===== config.mk =====
export PLATFORM = asap7
export DESIGN_NAME = vga_timing_gen
export DESIGN_NICKNAME = d
export VERILOG_FILES = /design/src/rtl/vga_timing_gen.sv
export SDC_FILE = /design/constraint.sdc
export NUM_CORES = 1
export LEC_CHECK = 0
export ABC_AREA = 0
export ABC_CLOCK_PERIOD_IN_PS = 250
export BUFFER_PORTS_ARGS = -buffer_cell BUFx4_ASAP7_75t_R
export CAP_MARGIN = 5
export CORE_MARGIN = 1
export CORE_UTILIZATION = 33
export CORNER = BC
export DETAILED_ROUTE_END_ITERATION = 8
export GPL_TIMING_DRIVEN = 0
export HOLD_SLACK_MARGIN = 2.0
export PLACE_DENSITY = 0.61
export SYNTH_ARGS = -nofsm -noshare
export SYNTH_HDL_FRONTEND = slang
export SYNTH_SLANG_ARGS = --single-unit

===== constraint.sdc =====
# times in ps, capacitances in fF
create_clock -name clk -period 250 [get_ports clk]
set_input_delay 12.5 -clock clk [delete_from_list [all_inputs] [get_ports clk]]
set_output_delay 12.5 -clock clk [all_outputs]
set_load 1 [all_outputs]

===== src/rtl/vga_timing_gen.sv =====
// VGA raster timing generator: h/v counters, stage-1 decode, stage-2 aligned pins.
// Define VGA_TEST_PATTERN_EN to replace rgb_in with eight vertical colour bars.
module vga_timing_gen #(
   parameter int H_ACTIVE = 640,
   parameter int H_FRONT  = 16,
   parameter int H_SYNC   = 96,
   parameter int H_BACK   = 48,
   parameter int V_ACTIVE = 480,
   parameter int V_FRONT  = 10,
   parameter int V_SYNC   = 2,
   parameter int V_BACK   = 33,
   parameter int H_POL    = 0,
   parameter int V_POL    = 0,
   parameter int CNT_W    = 11,
   parameter int COLOR_W  = 8
) (
   input  logic                   clk,
   input  logic                   reset,
   input  logic                   en,
   input  logic [3*COLOR_W-1:0]   rgb_in,
   output logic [CNT_W-1:0]       pixel_x,
   output logic [CNT_W-1:0]       pixel_y,
   output logic                   de,
   output logic                   line_start,
   output logic                   frame_start,
   output logic [COLOR_W-1:0]     red,
   output logic [COLOR_W-1:0]     green,
   output logic [COLOR_W-1:0]     blue,
   output logic                   h_sync,
   output logic                   v_sync,
   output logic                   blank_n,
   output logic                   sync_n
);

   localparam int H_TOTAL = H_ACTIVE + H_FRONT + H_SYNC + H_BACK;
   localparam int V_TOTAL = V_ACTIVE + V_FRONT + V_SYNC + V_BACK;

   localparam logic [CNT_W-1:0] H_LAST   = CNT_W'(H_TOTAL - 1);
   localparam logic [CNT_W-1:0] V_LAST   = CNT_W'(V_TOTAL - 1);
   localparam logic [CNT_W-1:0] H_ACT_C  = CNT_W'(H_ACTIVE);
   localparam logic [CNT_W-1:0] V_ACT_C  = CNT_W'(V_ACTIVE);
   localparam logic [CNT_W-1:0] HS_BEG   = CNT_W'(H_ACTIVE + H_FRONT);
   localparam logic [CNT_W-1:0] HS_END   = CNT_W'(H_ACTIVE + H_FRONT + H_SYNC);
   localparam logic [CNT_W-1:0] VS_BEG   = CNT_W'(V_ACTIVE + V_FRONT);
   localparam logic [CNT_W-1:0] VS_END   = CNT_W'(V_ACTIVE + V_FRONT + V_SYNC);
   localparam logic             HS_ON    = (H_POL != 0);
   localparam logic             VS_ON    = (V_POL != 0);

   logic [CNT_W-1:0] h_cnt, v_cnt;
   logic             hs_s1, vs_s1;
   logic             hs_raw, vs_raw, de_raw;
   logic [COLOR_W-1:0] pix_r, pix_g, pix_b;

   always_ff @(posedge clk) begin
      if (reset) begin
         h_cnt <= '0;
         v_cnt <= '0;
      end else if (en) begin
         if (h_cnt == H_LAST) begin
            h_cnt <= '0;
            v_cnt <= (v_cnt == V_LAST) ? '0 : v_cnt + 1'b1;
         end else begin
            h_cnt <= h_cnt + 1'b1;
         end
      end
   end

   assign de_raw = (h_cnt < H_ACT_C) && (v_cnt < V_ACT_C);
   assign hs_raw = ((h_cnt >= HS_BEG) && (h_cnt < HS_END)) ? HS_ON : ~HS_ON;
   assign vs_raw = ((v_cnt >= VS_BEG) && (v_cnt < VS_END)) ? VS_ON : ~VS_ON;

   always_ff @(posedge clk) begin
      if (reset) begin
         pixel_x     <= '0;
         pixel_y     <= '0;
         de          <= 1'b0;
         line_start  <= 1'b0;
         frame_start <= 1'b0;
         hs_s1       <= ~HS_ON;
         vs_s1       <= ~VS_ON;
      end else if (en) begin
         pixel_x     <= h_cnt;
         pixel_y     <= v_cnt;
         de          <= de_raw;
         line_start  <= (h_cnt == '0);
         frame_start <= (h_cnt == '0) && (v_cnt == '0);
         hs_s1       <= hs_raw;
         vs_s1       <= vs_raw;
      end
   end

`ifdef VGA_TEST_PATTERN_EN
   // Bar codes are {r,g,b}: white, yellow, cyan, green, magenta, red, blue, black.
   localparam logic [CNT_W-1:0] BAR_W_C = CNT_W'(H_ACTIVE / 8);
   localparam logic [2:0] BAR_CODE [8] = '{3'b111, 3'b110, 3'b011, 3'b010,
                                           3'b101, 3'b100, 3'b001, 3'b000};
   logic [CNT_W-1:0] bar_idx;
   logic [2:0]       bar_code;

   always_comb begin
      bar_idx  = pixel_x / BAR_W_C;
      bar_code = 3'b000;
      if (bar_idx < CNT_W'(8)) bar_code = BAR_CODE[bar_idx[2:0]];
      pix_r = {COLOR_W{bar_code[2]}};
      pix_g = {COLOR_W{bar_code[1]}};
      pix_b = {COLOR_W{bar_code[0]}};
   end
`else
   always_comb begin
      pix_r = rgb_in[3*COLOR_W-1:2*COLOR_W];
      pix_g = rgb_in[2*COLOR_W-1:COLOR_W];
      pix_b = rgb_in[COLOR_W-1:0];
   end
`endif

   always_ff @(posedge clk) begin
      if (reset) begin
         red     <= '0;
         green   <= '0;
         blue    <= '0;
         h_sync  <= ~HS_ON;
         v_sync  <= ~VS_ON;
         blank_n <= 1'b0;
      end else if (en) begin
         red     <= de ? pix_r : '0;
         green   <= de ? pix_g : '0;
         blue    <= de ? pix_b : '0;
         h_sync  <= hs_s1;
         v_sync  <= vs_s1;
         blank_n <= de;
      end
   end

   assign sync_n = 1'b0;

endmodule


===== asap7_excerpts/config.mk =====
# From asap7/config.mk (excerpt)
# A value set with ?= is a default, which the design's own settings replace.
export DONT_USE_CELLS          = *x1p*_ASAP7* *xp*_ASAP7*
export DONT_USE_CELLS          += SDF* ICG*
export PLACE_DENSITY ?= 0.60
export MIN_ROUTING_LAYER       ?= M2
export MIN_CLK_ROUTING_LAYER   ?= M4
export MAX_ROUTING_LAYER       ?= M7

===== asap7_excerpts/tech.lef =====
# From asap7/lef/asap7_tech_1x_201209.lef (excerpt)
LAYER M1
  TYPE ROUTING ;
  DIRECTION VERTICAL ;
  PITCH 0.036 ;
  WIDTH 0.018 ;
END M1
LAYER M2
  TYPE ROUTING ;
  DIRECTION HORIZONTAL ;
  WIDTH 0.018 ;
  PITCH 0.045 0.036 ;
END M2
LAYER M3
  TYPE ROUTING ;
  DIRECTION VERTICAL ;
  PITCH 0.036 ;
  WIDTH 0.018 ;
END M3
LAYER M4
  TYPE ROUTING ;
  DIRECTION HORIZONTAL ;
  PITCH 0.048 ;
  WIDTH 0.024 ;
END M4
LAYER M5
  TYPE ROUTING ;
  DIRECTION VERTICAL ;
  PITCH 0.048 ;
  WIDTH 0.024 ;
END M5
LAYER M6
  TYPE ROUTING ;
  DIRECTION HORIZONTAL ;
  PITCH 0.064 ;
  WIDTH 0.032 ;
END M6
LAYER M7
  TYPE ROUTING ;
  DIRECTION VERTICAL ;
  PITCH 0.064 ;
  WIDTH 0.032 ;
  TYPE ROUTING ;
  DIRECTION VERTICAL ;
END M7
# From asap7/lef/asap7sc7p5t_28_R_1x_220121a.lef (excerpt)
SITE asap7sc7p5t
  CLASS CORE ;
  SIZE 0.054 BY 0.270 ;
END asap7sc7p5t

===== asap7_excerpts/setRC.tcl =====
# From asap7/setRC.tcl (excerpt)
# kohm/um and fF/um, for estimates until the routed wires are extracted.
set_layer_rc -layer M2 -resistance 4.62311E-02 -capacitance 1.84542E-01
set_layer_rc -layer M3 -resistance 3.63251E-02 -capacitance 1.53955E-01
set_layer_rc -layer M4 -resistance 2.03083E-02 -capacitance 1.89434E-01
set_layer_rc -layer M5 -resistance 1.93005E-02 -capacitance 1.71593E-01
set_layer_rc -layer M6 -resistance 1.18619E-02 -capacitance 1.76146E-01
set_layer_rc -layer M7 -resistance 1.25311E-02 -capacitance 1.47030E-01
set_wire_rc -signal -resistance 3.23151E-02 -capacitance 1.73323E-01
set_wire_rc -clock -resistance 5.13971E-02 -capacitance 1.44549E-01

===== asap7_excerpts/cells.lib =====
/* Excerpt of the cell library that the flow read, with its values unchanged. It holds, for a
   selection of cell families, the type with the most total area after synthesis (run 1). It also
   covers part of the worst setup path after synthesis (run 1). Delay tables are given for some arcs
   of that path, cut to the rows and columns near its slews and loads. Of an arc's conditions, only
   those that set its delay on the path are kept. All files have the units and conditions of the
   first. Other cells, attributes and tables are omitted. */
/* asap7/lib/NLDM/asap7sc7p5t_AO_RVT_FF_nldm_211120.lib.gz */
library (asap7sc7p5t_AO_RVT_FF_nldm_211120) {
  delay_model : table_lookup;
  capacitive_load_unit (1,ff);
  leakage_power_unit : "1pW";
  time_unit : "1ps";
  voltage_unit : "1V";
  nom_temperature : 0;
  nom_voltage : 0.77;
  operating_conditions (PVT_0P77V_0C) {
    process : 1;
    temperature : 0;
    voltage : 0.77;
  }
  cell (AO22x1_ASAP7_75t_R) {
    area : 0.13122;
    leakage_power () {
      value : 71.8776;
    }
    pin (Y) {
      direction : output;
      function : "(A1 * A2) + (B1 * B2)";
    }
    pin (A1) {
      direction : input;
      capacitance : 0.415121;
      rise_capacitance : 0.415121;
      fall_capacitance : 0.414887;
    }
    pin (A2) {
      direction : input;
      capacitance : 0.451093;
      rise_capacitance : 0.445555;
      fall_capacitance : 0.451093;
    }
    pin (B1) {
      direction : input;
      capacitance : 0.439486;
      rise_capacitance : 0.439486;
      fall_capacitance : 0.434294;
    }
    pin (B2) {
      direction : input;
      capacitance : 0.466129;
      rise_capacitance : 0.466129;
      fall_capacitance : 0.465552;
    }
  }
}
/* asap7/lib/NLDM/asap7sc7p5t_INVBUF_RVT_FF_nldm_220122.lib.gz */
library (asap7sc7p5t_INVBUF_RVT_FF_nldm_211120) {
  lu_table_template (delay_template_7x7_x1) {
    variable_1 : input_net_transition;
    variable_2 : total_output_net_capacitance;
  }
  cell (BUFx2_ASAP7_75t_R) {
    area : 0.0729;
    pin (Y) {
      direction : output;
      function : "A";
      timing () {
        related_pin : "A";
        timing_sense : positive_unate;
        timing_type : combinational;
        cell_fall (delay_template_7x7_x1) {
          index_1 ("5, 10, 20");
          index_2 ("1.44, 2.88, 5.76, 11.52");
          values ( \
            "13.3951, 15.6055, 19.421, 26.363", \
            "15.033, 17.2451, 21.0313, 27.9712", \
            "18.1586, 20.3794, 24.1683, 31.066" \
          );
        }
      }
    }
    pin (A) {
      direction : input;
      capacitance : 0.577042;
      rise_capacitance : 0.577042;
      fall_capacitance : 0.576706;
    }
  }
  cell (INVx1_ASAP7_75t_R) {
    area : 0.04374;
    leakage_power () {
      value : 32.6162;
    }
    pin (Y) {
      direction : output;
      function : "!A";
    }
    pin (A) {
      direction : input;
      capacitance : 0.683716;
      rise_capacitance : 0.683678;
      fall_capacitance : 0.683716;
    }
  }
}
/* asap7/lib/NLDM/asap7sc7p5t_OA_RVT_FF_nldm_211120.lib.gz */
library (asap7sc7p5t_OA_RVT_FF_nldm_211120) {
  lu_table_template (delay_template_7x7_x1) {
    variable_1 : input_net_transition;
    variable_2 : total_output_net_capacitance;
  }
  cell (OA211x2_ASAP7_75t_R) {
    area : 0.11664;
    pin (Y) {
      direction : output;
      function : "(A1 * B * C) + (A2 * B * C)";
      timing () {
        related_pin : "C";
        timing_sense : positive_unate;
        timing_type : combinational;
        when : "(A1 * A2 * B)";
        cell_fall (delay_template_7x7_x1) {
          index_1 ("10, 20, 40");
          index_2 ("1.44, 2.88, 5.76");
          values ( \
            "28.6706, 31.5883, 36.2155", \
            "31.9513, 34.8739, 39.486", \
            "39.046, 41.9706, 46.5695" \
          );
        }
      }
    }
    pin (A1) {
      direction : input;
      capacitance : 0.541166;
      rise_capacitance : 0.536639;
      fall_capacitance : 0.541166;
    }
    pin (A2) {
      direction : input;
      capacitance : 0.570419;
      rise_capacitance : 0.570067;
      fall_capacitance : 0.570419;
    }
    pin (B) {
      direction : input;
      capacitance : 0.437017;
      rise_capacitance : 0.437017;
      fall_capacitance : 0.430291;
    }
    pin (C) {
      direction : input;
      capacitance : 0.447261;
      rise_capacitance : 0.447261;
      fall_capacitance : 0.439142;
    }
  }
}
/* asap7/lib/NLDM/asap7sc7p5t_SIMPLE_RVT_FF_nldm_211120.lib.gz */
library (asap7sc7p5t_SIMPLE_RVT_FF_nldm_250407) {
  lu_table_template (delay_template_7x7) {
    variable_1 : input_net_transition;
    variable_2 : total_output_net_capacitance;
  }
  cell (AND2x2_ASAP7_75t_R) {
    area : 0.08748;
    cell_leakage_power : 91.3895;
    leakage_power () {
      value : 91.3895;
    }
    pin (Y) {
      direction : output;
      function : "(A * B)";
    }
    pin (A) {
      direction : input;
      capacitance : 0.565527;
      rise_capacitance : 0.565527;
      fall_capacitance : 0.554236;
    }
    pin (B) {
      direction : input;
      capacitance : 0.577011;
      rise_capacitance : 0.576139;
      fall_capacitance : 0.577011;
    }
  }
  cell (OR2x2_ASAP7_75t_R) {
    area : 0.08748;
    pin (Y) {
      direction : output;
      function : "(A) + (B)";
      timing () {
        related_pin : "B";
        timing_sense : positive_unate;
        timing_type : combinational;
        cell_fall (delay_template_7x7) {
          index_1 ("10, 20, 40, 80");
          index_2 ("1.44, 2.88, 5.76");
          values ( \
            "17.7157, 20.1673, 24.2669", \
            "20.7449, 23.1828, 27.2918", \
            "25.3558, 27.8826, 32.067", \
            "31.7211, 34.3749, 38.662" \
          );
        }
      }
    }
    pin (A) {
      direction : input;
      capacitance : 0.574119;
      rise_capacitance : 0.561511;
      fall_capacitance : 0.574119;
    }
    pin (B) {
      direction : input;
      capacitance : 0.572042;
      rise_capacitance : 0.572042;
      fall_capacitance : 0.571471;
    }
  }
  cell (OR3x1_ASAP7_75t_R) {
    area : 0.08748;
    pin (Y) {
      direction : output;
      function : "(A) + (B) + (C)";
      timing () {
        related_pin : "A";
        timing_sense : positive_unate;
        timing_type : combinational;
        cell_fall (delay_template_7x7) {
          index_1 ("20, 40, 80");
          index_2 ("1.44, 2.88, 5.76");
          values ( \
            "24.6317, 28.8915, 36.2849", \
            "29.1725, 33.542, 41.0852", \
            "35.8486, 40.2492, 47.8224" \
          );
        }
      }
    }
    pin (A) {
      direction : input;
      capacitance : 0.653695;
      rise_capacitance : 0.653695;
      fall_capacitance : 0.652467;
    }
    pin (B) {
      direction : input;
      capacitance : 0.613187;
      rise_capacitance : 0.60146;
      fall_capacitance : 0.613187;
    }
    pin (C) {
      direction : input;
      capacitance : 0.646268;
      rise_capacitance : 0.633163;
      fall_capacitance : 0.646268;
    }
  }
  cell (OR5x1_ASAP7_75t_R) {
    area : 0.11664;
    pin (Y) {
      direction : output;
      function : "(A) + (B) + (C) + (D) + (E)";
      timing () {
        related_pin : "E";
        timing_sense : positive_unate;
        timing_type : combinational;
        cell_fall (delay_template_7x7) {
          index_1 ("10, 20");
          index_2 ("2.88, 5.76");
          values ( \
            "40.6736, 49.1681", \
            "42.1233, 50.6051" \
          );
        }
      }
    }
    pin (A) {
      direction : input;
      capacitance : 0.56734;
      rise_capacitance : 0.56734;
      fall_capacitance : 0.565436;
    }
    pin (B) {
      direction : input;
      capacitance : 0.522478;
      rise_capacitance : 0.511084;
      fall_capacitance : 0.522478;
    }
    pin (C) {
      direction : input;
      capacitance : 0.520474;
      rise_capacitance : 0.508527;
      fall_capacitance : 0.520474;
    }
    pin (D) {
      direction : input;
      capacitance : 0.52088;
      rise_capacitance : 0.508005;
      fall_capacitance : 0.52088;
    }
    pin (E) {
      direction : input;
      capacitance : 0.561649;
      rise_capacitance : 0.547954;
      fall_capacitance : 0.561649;
    }
  }
}
/* asap7/lib/NLDM/asap7sc7p5t_SEQ_RVT_FF_nldm_220123.lib */
library (asap7sc7p5t_SEQ_RVT_FF_nldm_220123) {
  lu_table_template (delay_template_7x7) {
    variable_1 : input_net_transition;
    variable_2 : total_output_net_capacitance;
  }
  cell (DFFHQNx1_ASAP7_75t_R) {
    area : 0.2916;
    leakage_power () {
      value : 150.698;
    }
    pin (QN) {
      direction : output;
      function : "IQN";
      timing () {
        related_pin : "CLK";
        timing_sense : non_unate;
        timing_type : rising_edge;
        cell_fall (delay_template_7x7) {
          index_1 ("5, 10, 20");
          index_2 ("2.88, 5.76");
          values ( \
            "41.5655, 50.4255", \
            "43.095, 51.954", \
            "45.8049, 54.6668" \
          );
        }
      }
    }
    pin (CLK) {
      direction : input;
      capacitance : 0.52201;
      rise_capacitance : 0.517449;
      fall_capacitance : 0.52201;
    }
    pin (D) {
      direction : input;
      capacitance : 0.62135;
      rise_capacitance : 0.62135;
      fall_capacitance : 0.619256;
    }
    ff (IQN,IQNN) {
      clocked_on : "CLK";
      next_state : "!D";
    }
  }
}

* Use of the excerpt's cells after synthesis (run 1)
Cells by type:
- DFFHQNx1 | count 76, area 22.162 sq um
- AO22x1 | count 24, area 3.149 sq um
- INVx1 | count 67, area 2.931 sq um
- AND2x2 | count 32, area 2.799 sq um
- OA211x2 | count 22, area 2.566 sq um
- BUFx2 | count 31, area 2.260 sq um
- OR3x1 | count 12, area 1.050 sq um
- OR5x1 | count 8, area 0.933 sq um
- OR2x2 | count 3, area 0.262 sq um
- other types (22) | count 120, area 12.539 sq um
- total | count 395, area 50.651 sq um

* Cell delays on the worst setup path before layout (run 1)
No wires, ideal clock.
Launch: path type register to register, launch clock arrival 0.0 ps
Arc by arc:
- DFFHQNx1 | arc CLK->QN, edge in and out rise->fall, input slew 0.0 ps, load 4.96 fF, arc delay 46.4 ps
- OR2x2 | arc B->Y, edge in and out fall->fall, input slew 34.5 ps, load 0.58 fF, arc delay 22.6 ps
- BUFx2 | arc A->Y, edge in and out fall->fall, input slew 6.7 ps, load 5.44 fF, arc delay 19.5 ps
- OR5x1 | arc E->Y, edge in and out fall->fall, input slew 16.5 ps, load 3.57 fF, arc delay 43.6 ps
- OR3x1 | arc A->Y, edge in and out fall->fall, input slew 25.9 ps, load 1.66 fF, arc delay 26.6 ps
- OA211x2 | arc C->Y, edge in and out fall->fall, input slew 13.4 ps, load 0.62 fF, arc delay 28.1 ps
End of the path: arrival 187.0 ps, required time 239.9 ps, slack 52.9 ps

==> results.yml, run 1 <==
run_status:
  status: "finished clean"
critical_path:
  setup.worst_path.end_class: "register"
  slowest_delay_ps: 56
  worstSetupStartpointType: "register"
  required_ps: 296
  critical_path_buf_inv_count: 0
  crit_type: "register to register"
  crit_chain: "OR5x1, OR5x1, OR3x1, OA211x2"
  slowest_stage: "DFFHQNx1"
  cp_max_fo: 6
  reg2reg_slack_ps: 42
  crit_path_frequent_cell: "OR5x1"
  crit_arrival_ps: 254
  crit_family: "simple AND/OR/NAND/NOR gates"
timing:
  fin_crit_ps: 208.4
  setup_viol: 0
  setup_ws_ps: 41.62
  min_period_over_period_pct: 83.35
  setup_tns_ps: 0
  finalHoldViolations: 0
  slew_viol_final: 0
  rsz0062_at_grt: "no"
  relSlewSlack_pct: 79.14
  tightest_slew_ps: 66.75
  finClkSkew_ps: 3.422
  max_freq_mhz: 4799
global_routing:
  gr-usage-all-layers_pct: 6.618
  grt_pass1_vias: 3549
  grt-ovfl-total: 0
  grt_first_pass_wirelength_um: 1782
  grt_max_degree: 13
floorplan:
  fp.dieArea_sq_um: 207.0
  placementRows: 45
  io_pins: 80
  start_util_pct: 33.86
  die_x_um: 14.39
  coreArea_sq_um: 149.6
  die_height_um: 14.39
power_and_ir_drop:
  leakagePower_nw: 41.10
  power_density_nw_per_um2: 14450
  peakVddDrop_mv: 4.312
synthesis:
  synth_comb_area_leader: "simple AND/OR/NAND/NOR gates"
  synth_nets: 422
  synthAdderAreaFrac_pct: 0
  synth-compound-area-share_pct: 18.34
  synthSimpleGateAreaFrac_pct: 26.57
  syn_area_sq_um: 50.65
  syn_area_per_cell_sq_um: 0.1282
  synth_cells: 395
  ys_ff_latch: 76
  synthXorXnorAreaFrac_pct: 0.3166
  synth-seq-area-share_pct: 43.75
  yosys_warnings: 1
  ys_types: 31
route:
  wl_per_cell_um: 1.797
  wl_m3_um: 475
  dr_wl_m4_um: 78
  drt-total-wl_um: 1082
  drtIter0Drc: 71
  m2_length_um: 504
  vias_per_cell: 6.261
  vias: 3769
  ant_nets: 0
  drcViolationCount: 0
  drtPass1Iterations: 3
placement:
  place_hpwl_um: 795.6
  port_buffers: 77
  preCtsSetupSlack_ps: 40.21
  gp_congestion: 0.5599
clock_tree:
  clkSinkCount: 76
  clk_pin_slew_ps: 19
  cts_root_buf: "BUFx4"
  cts_tree: "done"
  cts_buffer_depth: 2
  insertion_delay_ps: 47
  cts_buffers: 9
  htreeDepth: 3
  cts.repair.resized: 0
  cts_setup_buffers: 0
cells_and_area:
  fin_util_pct: 43.39
  area_delta_synth_final_pct: 28.15
  layout_common_cells: "BUFx4, DFFHQNx1, INVx1, BUFx2, AND2x2"
  diodes: 0
  layout-drive-gt1-share_pct: 43.95
  nets: 536
  layout_commonest_cell: "BUFx4"
run:
  cap_violations: 0
worst_hold_path:
  hold_path.class: "input pin to register"
[final cells by class]
cell class | instances | area [sq um]
clock inverter | 2 | 0.1750
buffer | 34 | 2.610
timing repair buffer | 103 | 9.754
fill | 757 | 84.68
clock buffer | 12 | 1.706
inverter | 67 | 2.931
tie | 1 | 0.04374
multi-input combinational | 217 | 22.91
tap | 90 | 2.624
sequential | 76 | 22.16
[power breakdown]
group	total, mW	switching (mW)	internal (mW)	leakage [nW]
Combinational	0.117	0.0489	0.0679	27.2
Clock	0.345	0.164	0.181	1.59
Sequential	0.476	0.00454	0.472	12.3
[state kept, by name (all words and copies together) (netlist names)]
name         flops
line_start       1
de               1
red              8
frame_start      1
h_cnt           11
pixel_y         11
vs_s1            1
v_cnt           11
h_sync           1
hs_s1            1
green            8
v_sync           1
blue             8
blank_n          1
pixel_x         11
[per-layer routing]
metal | track usage, % | share of wire [%] | up-vias
M3 | 11.76 | 44 | 193
M2 | 16.76 | 47 | 1993
M5 | 1.856 | 2.2 | 0
M6 | 0 | 0 | 0
M7 | 0 | 0 | -
M4 | 2.084 | 7.2 | 34
M1 | - | - | 1549
[logic make-up after synthesis]
kind of cell,after synthesis
xor+xnor,1
flops,76
other cells,1
buf+inv,101
compound gates,74
simple gates,142
[worst reg2reg max path, stage by stage (launching register included)]
cell	delay, ps
DFFHQNx1	56
OR5x1	45
OR5x1	45
OR3x1	31
OA211x2	30
[synth_stat cells]
library cell   n  area, sq um
DFFHQNx1      76        22.16
INVx1         67        2.931
AND2x2        32        2.799
BUFx2         31        2.260
NAND2x1       30        2.624
AO22x1        24        3.149
OA211x2       22        2.566
AND3x1        17        1.487
OR3x1         12        1.050
NOR2x1        11       0.9623
OR4x1         10        1.021
OA21x2         8       0.8165
OR5x1          8       0.9331
AO21x1         7       0.6124
AND4x1         6       0.6124
AND5x1         6       0.6998
OAI21x1        6       0.6998
AO31x2         4       0.9331
NOR3x1         3       0.4811
OR2x2          3       0.2624
AND4x2         2       0.2333
AOI211x1       1       0.1750
AOI21x1        1       0.1166
BUFx3          1      0.08748
BUFx4f         1       0.1166
BUFx6f         1       0.1458
NAND3x1        1       0.1604
OA31x2         1       0.2187
OR3x4          1       0.1312
TIELOx1        1      0.04374
XNOR2x2        1       0.1604
[final timing paths]
| path | start | to | depth (start not counted) |
|---|---|---|---|
| hold reg to reg | pixel_y[10]$_SDFFE_PP0P_ | pixel_y[10]$_SDFFE_PP0P_ | 1 |
| setup reg to reg | h_cnt[3]$_SDFFE_PP0P_ | v_cnt[3]$_SDFFE_PP0P_ | 4 |
| setup / recovery | h_cnt[3]$_SDFFE_PP0P_ | v_cnt[3]$_SDFFE_PP0P_ | 4 |
| hold / removal | reset | h_cnt[4]$_SDFFE_PP0P_ | 4 |
[timing repair]
| action | CTS | global route |
|---|---|---|
| endpoints found under the setup margin | 0 | 0 |
| endpoints found under the hold margin | 29 | 0 |
| hold buffers | 26 | 0 |
[through the flow]
| step | area, sq um | power, mW | hold slack [ps] | instances |
|---|---|---|---|---|
| after floorplan | 50.65 | 0.5567 | 26.06 | 395 |
| final | 64.91 | 0.9382 | 2.987 | 602 |
| after CTS | 64.91 | 0.9448 | 3.017 | 602 |
| after global placement | 61.13 | 0.6012 | 29.96 | 562 |
| after detailed placement | 61.13 | 0.6015 | 29.94 | 562 |
| after global routing | 64.91 | 0.9638 | 2.856 | 602 |
Note: power is estimated with default switching activity, not from simulation.
==> inputs of run 2 (changes only) <==
--- a/config.mk
+++ b/config.mk
@@ -6,7 +6,7 @@
 export NUM_CORES = 1
 export LEC_CHECK = 0
 export ABC_AREA = 0
-export ABC_CLOCK_PERIOD_IN_PS = 250
+export ABC_CLOCK_PERIOD_IN_PS = 200
 export BUFFER_PORTS_ARGS = -buffer_cell BUFx4_ASAP7_75t_R
 export CAP_MARGIN = 5
 export CORE_MARGIN = 1
==> constraint.sdc (replaced) <==
# times in ps, capacitances in fF
create_clock -name clk -period 200 [get_ports clk]
set_input_delay 10 -clock clk [delete_from_list [all_inputs] [get_ports clk]]
set_output_delay 10 -clock clk [all_outputs]
set_load 1 [all_outputs]
==> run 2 against run 1 <==
Effect of this change:
- largest cell class unchanged
- worst hold slack improved by 1.7 ps
- register-to-register slack got worse by 39 ps
- core utilization increased by 0.96 points
- clock power increased by 25%
- power rose by 25%
- final cell count increased by 2.3%
- global-route usage increased by 0.074 points
- sequential share of layout area decreased by 0.68 points
==> results.yml, run 2 (synthesis gave the netlist of run 1 again) <==
power_and_ir_drop:
  peakVddDrop_mv: 5.405
  leakagePower_nw: 43.01
  clock_power_share_pct: 36.6
  netSwitchingPower_uw: 272.8
  p_int_uw: 904.1
  power_density_nw_per_um2: 17740
  seq_power_share_pct: 50.6
  sw_frac_of_total_pct: 23.18
  combinationalPowerShare_pct: 12.8
route:
  vias: 3861
  m2_length_um: 505
  wl_per_cell_um: 1.799
  ant_nets: 0
  dr_wl_m4_um: 89
  drt-total-wl_um: 1108
  drtPass1Iterations: 2
  wl_m3_um: 487
  drtIter0Drc: 74
  vias_per_cell: 6.268
  drcViolationCount: 0
timing:
  whs_ps: 4.648
  relSlewSlack_pct: 84.88
  rsz0062_at_grt: "no"
  slew_viol_final: 0
  min_period_over_period_pct: 98.84
  tightest_slew_ps: 48.39
  fin_crit_ps: 197.7
  finClkSkew_ps: 3.305
  setup_viol: 0
  max_freq_mhz: 5059
  finalHoldViolations: 0
global_routing:
  gr-usage-all-layers_pct: 6.692
  grt_max_degree: 13
  m3_usage_pct: 11.93
  grt_first_pass_wirelength_um: 1800
  grt_util_m4_pct: 2.084
  grt_pass1_vias: 3567
  grt_use_m2_pct: 16.93
  grt-ovfl-total: 0
  busiest_layer: "M2"
critical_path:
  setup.worst_path.end_class: "register"
  reg2reg_from: "h_cnt[4]$_SDFFE_PP0P_"
  critPathCapture: "v_cnt[3]$_SDFFE_PP0P_"
  crit_family: "simple AND/OR/NAND/NOR gates"
  required_ps: 246
  cp_max_fo: 5
  critPathLaunch: "h_cnt[4]$_SDFFE_PP0P_"
  crit_path_frequent_cell: "OR5x1"
  crit_arrival_ps: 244
  crit_type: "register to register"
  rr_endpoint: "v_cnt[3]$_SDFFE_PP0P_"
  crit_chain: "BUFx6f, OR5x1, OR5x1, OR3x1, OA211x2"
  rr_worst_depth: 5
  reg2reg_slack_ps: 2
  slowest_stage: "OR5x1"
  worstSetupStartpointType: "register"
  critical_path_buf_inv_count: 1
  cp.depth: 5
  slowest_delay_ps: 43
clock_tree:
  cts_tree: "done"
  cts_buffer_depth: 2
  clkSinkCount: 76
  cts_root_buf: "BUFx4"
  insertion_delay_ps: 47
  cts_buffers: 9
  htreeDepth: 3
  clk_pin_slew_ps: 18
placement:
  place_area_sq_um: 61.13
  place_hpwl_um: 795.6
  gp_congestion: 0.5599
  port_buffers: 77
  dp_cells: 562
run:
  cap_violations: 0
run_status:
  status: "finished clean"
worst_hold_path:
  hold_path.class: "input pin to register"
  hp-start: "rgb_in[17]"
cells_and_area:
  fin_cells: 616
  nets: 550
  stdcell_area_sq_um: 66.35
  diodes: 0
  layout_commonest_cell: "BUFx4"
  layout-drive-gt1-share_pct: 46.20
  area_delta_synth_final_pct: 31.00
  layout_common_cells: "BUFx4, DFFHQNx1, INVx1, BUFx2, AND2x2"
floorplan:
  die_height_um: 14.39
  placementRows: 45
  io_pins: 80
  fp.dieArea_sq_um: 207.0
  die_x_um: 14.39
  start_util_pct: 33.86
  coreArea_sq_um: 149.6
[run 2: cell types whose count changed in the layout (fill, tap and decap cells not counted), sizes merged]
cell	change
BUF	+14
[run 2: area by class of cell]
| cell class | count | area [sq um] |
|---|---|---|
| well taps | 90 | 2.624 |
| flip-flops and latches | 76 | 22.21 |
| inverters | 67 | 2.931 |
| fillers | 762 | 83.24 |
| clock buffers | 12 | 1.706 |
| clock inverters | 2 | 0.1750 |
| tie cells | 1 | 0.04374 |
| multi-input cells | 217 | 23.08 |
| repair buffers | 118 | 10.99 |
| plain buffers | 33 | 2.595 |
[run 2: worst min path at each step]
| stage | endpoint | slack, ps | cells after the start |
|---|---|---|---|
| after floorplan | h_cnt[4]$_SDFFE_PP0P_ | 24 | 2 |
| after global placement | h_cnt[4]$_SDFFE_PP0P_ | 27 | 2 |
| after detailed placement | h_cnt[4]$_SDFFE_PP0P_ | 27 | 2 |
| after CTS | blue[7]$_SDFFE_PP0P_ | 2 | 4 |
| after global routing | blue[3]$_SDFFE_PP0P_ | 2 | 4 |
| final | red[1]$_SDFFE_PP0P_ | 5 | 4 |
[run 2: worst reg2reg max path, stage by stage, from the launching register on]
cell	delay, ps
DFFHQNx1	40
BUFx6f	16
OR5x1	40
OR5x1	44
OR3x1	30
OA211x2	28
[run 2: metal layers]
metal  share of wire [%]  vias up
M7                     0        -
M6                     0        0
M5                   2.3        0
M4                   8.0       35
M3                    44      195
M2                    46     2054
M1                     -     1577
[run 2: power by group through the flow]
stage          clock [mW]  sequential [mW]  combinational, mW
6_report            0.430            0.595              0.151
5_1_grt             0.455            0.595              0.159
4_1_cts             0.438            0.596              0.148
3_5_place_dp            0            0.617              0.135
3_3_place_gp            0            0.617              0.135
2_1_floorplan           0            0.616             0.0799
[run 2: stage by stage]
stage / worst slack, ps / power, mW / setup TNS (ps) / util [%]
after floorplan: 2.937 / 0.6959 / 0 / -
final: 2.319 / 1.177 / 0 / 44.36
after global routing: 0.8842 / 1.209 / 0 / 44.36
after CTS: 0.7725 / 1.182 / 0 / 43.74
after detailed placement: -9.794 / 0.7519 / -17.34 / 40.87
after global placement: -8.737 / 0.7516 / -14.29 / 40.87
[run 2: repair_timing]
| item | CTS | global route |
|---|---|---|
| endpoints found under the setup margin | 2 | 1 |
| hold buffers | 28 | 3 |
| setup buffers | 2 | 8 |
| endpoints found under the hold margin | 29 | 3 |
| resized for setup | 3 | 2 |
| pin swaps | 1 | 4 |
==> inputs of run 3 (changes only) <==
--- a/config.mk
+++ b/config.mk
@@ -6,7 +6,7 @@
 export NUM_CORES = 1
 export LEC_CHECK = 0
 export ABC_AREA = 0
-export ABC_CLOCK_PERIOD_IN_PS = 200
+export ABC_CLOCK_PERIOD_IN_PS = 220
 export BUFFER_PORTS_ARGS = -buffer_cell BUFx4_ASAP7_75t_R
 export CAP_MARGIN = 5
 export CORE_MARGIN = 1
==> constraint.sdc (replaced) <==
# times in ps, capacitances in fF
create_clock -name clk -period 220 [get_ports clk]
set_input_delay 11 -clock clk [delete_from_list [all_inputs] [get_ports clk]]
set_output_delay 11 -clock clk [all_outputs]
set_load 1 [all_outputs]
==> run 3 against run 2 <==
Effect of this change:
- clock-buffer cell count is the same
- sequential cell count unchanged
- via count fell by 2.2%
- setup slack better by 10 ps
- final cell count decreased by 1.9%
- final area down 2.0%
- worst hold slack lost 0.31 ps
- highest routed layer unchanged
==> results.yml, run 3 (synthesis gave the netlist of run 1 again) <==
floorplan:
  coreArea_sq_um: 149.6
  placementRows: 45
  start_util_pct: 33.86
  die_x_um: 14.39
  io_pins: 80
  die_height_um: 14.39
  fp.dieArea_sq_um: 207.0
critical_path:
  crit_type: "register to register"
  crit_path_frequent_cell: "OR5x1"
  worstSetupStartpointType: "register"
  slowest_delay_ps: 56
  crit_family: "simple AND/OR/NAND/NOR gates"
  crit_chain: "OR5x1, OR5x1, OR3x1, OA211x2"
  crit_arrival_ps: 254
  cp_max_fo: 6
  required_ps: 266
  slowest_stage: "DFFHQNx1"
  critical_path_buf_inv_count: 0
  setup.worst_path.end_class: "register"
timing:
  rsz0062_at_grt: "no"
  whs_ps: 4.338
  min_period_over_period_pct: 94.38
  setup_viol: 0
  slew_viol_final: 0
  setup_tns_ps: 0
  fin_crit_ps: 207.6
  relSlewSlack_pct: 78.90
  finClkSkew_ps: 3.272
  max_freq_mhz: 4816
  tightest_slew_ps: 67.52
  finalHoldViolations: 0
clock_tree:
  cts_buffer_depth: 2
  insertion_delay_ps: 47
  clkSinkCount: 76
  cts_setup_buffers: 0
  cts_tree: "done"
  cts_hold_buf: 28
  htreeDepth: 3
  cts_root_buf: "BUFx4"
  cts.repair.resized: 0
  cts_buffers: 9
  clk_pin_slew_ps: 19
route:
  drtPass1Iterations: 3
  drtIter0Drc: 71
  vias: 3777
  drcViolationCount: 0
  drt-total-wl_um: 1086
  wl_m3_um: 478
  m2_length_um: 503
  ant_nets: 0
  dr_wl_m4_um: 79
  vias_per_cell: 6.253
  wl_per_cell_um: 1.798
placement:
  gp_congestion: 0.5599
  port_buffers: 77
  place_hpwl_um: 795.6
cells_and_area:
  fill_cells: 761
  area_delta_synth_final_pct: 28.44
  layout-drive-gt1-share_pct: 44.16
  layout_common_cells: "BUFx4, DFFHQNx1, INVx1, BUFx2, AND2x2"
  multi_input_area_sq_um: 22.91
  layout_commonest_cell: "BUFx4"
  regArea_sq_um: 22.16
  diodes: 0
  nets: 538
worst_hold_path:
  hold_path.class: "input pin to register"
power_and_ir_drop:
  leakagePower_nw: 41.21
  power_mw: 1.066
  peakVddDrop_mv: 4.899
  power_density_nw_per_um2: 16380
run:
  cap_violations: 0
global_routing:
  grt_first_pass_wirelength_um: 1787
  grt_max_degree: 13
  gr-usage-all-layers_pct: 6.635
  grt-ovfl-total: 0
  grt_pass1_vias: 3555
run_status:
  status: "finished clean"
==> run 3: cell count changes in the layout (fill, tap and decap cells not counted) <==
cell / previous run / this run
DFFHQNx2: 3 / 0
AND5x1: 5 / 6
DFFHQNx1: 73 / 76
BUFx2: 61 / 59
AND5x2: 1 / 0
BUFx3: 10 / 1
BUFx6f: 2 / 1
==> run 3: final timing paths <==
| check | start | to | slack (ps) | cells past startpoint |
|---|---|---|---|---|
| worst min register to register | pixel_y[10]$_SDFFE_PP0P_ | pixel_y[10]$_SDFFE_PP0P_ | 36 | 1 |
| worst min-delay path | rgb_in[14] | green[6]$_SDFFE_PP0P_ | 4 | 4 |
| worst max-delay path | h_cnt[3]$_SDFFE_PP0P_ | v_cnt[3]$_SDFFE_PP0P_ | 12 | 4 |
| worst max register to register | h_cnt[3]$_SDFFE_PP0P_ | v_cnt[3]$_SDFFE_PP0P_ | 12 | 4 |
==> run 3: stage by stage <==
step / instances / setup slack, ps / area, sq um / utilization (%)
after floorplan: 395 / 22.94 / 50.65 / -
after global placement: 562 / 11.26 / 61.13 / 40.87
after detailed placement: 562 / 10.21 / 61.13 / 40.87
after CTS: 604 / 14.75 / 65.06 / 43.49
after global routing: 604 / 9.875 / 65.06 / 43.49
final: 604 / 12.36 / 65.06 / 43.49
==> run 3: routing by layer <==
layer	global-route usage (%)	share of wire, %	vias up
M1	-	-	1553
M2	16.79	46	2007
M3	11.80	44	183
M4	2.084	7.3	34
M5	1.856	2.2	0
M6	0	0	0
M7	0	0	-
==> run 3: power by group <==
part | internal [mW] | total, mW | switching, mW
sequential | 0.536 | 0.541 | 0.00516
combinational | 0.0775 | 0.133 | 0.0558
clock | 0.205 | 0.391 | 0.186
total | 0.819 | 1.07 | 0.247
==> run 3: area by class of cell <==
cell class              count  area share (%)
multi-input cells         217           35.21
well taps                  90           4.034
plain buffers              34           4.012
clock buffers              12           2.622
tie cells                   1         0.06723
flip-flops and latches     76           34.07
inverters                  67           4.505
repair buffers            105           15.22
clock inverters             2          0.2689
==> run 3: tightest hold or removal path: stages <==
cell and delay, ps:
BUFx2 10, BUFx4 17, AO22x1 13, AND2x2 13
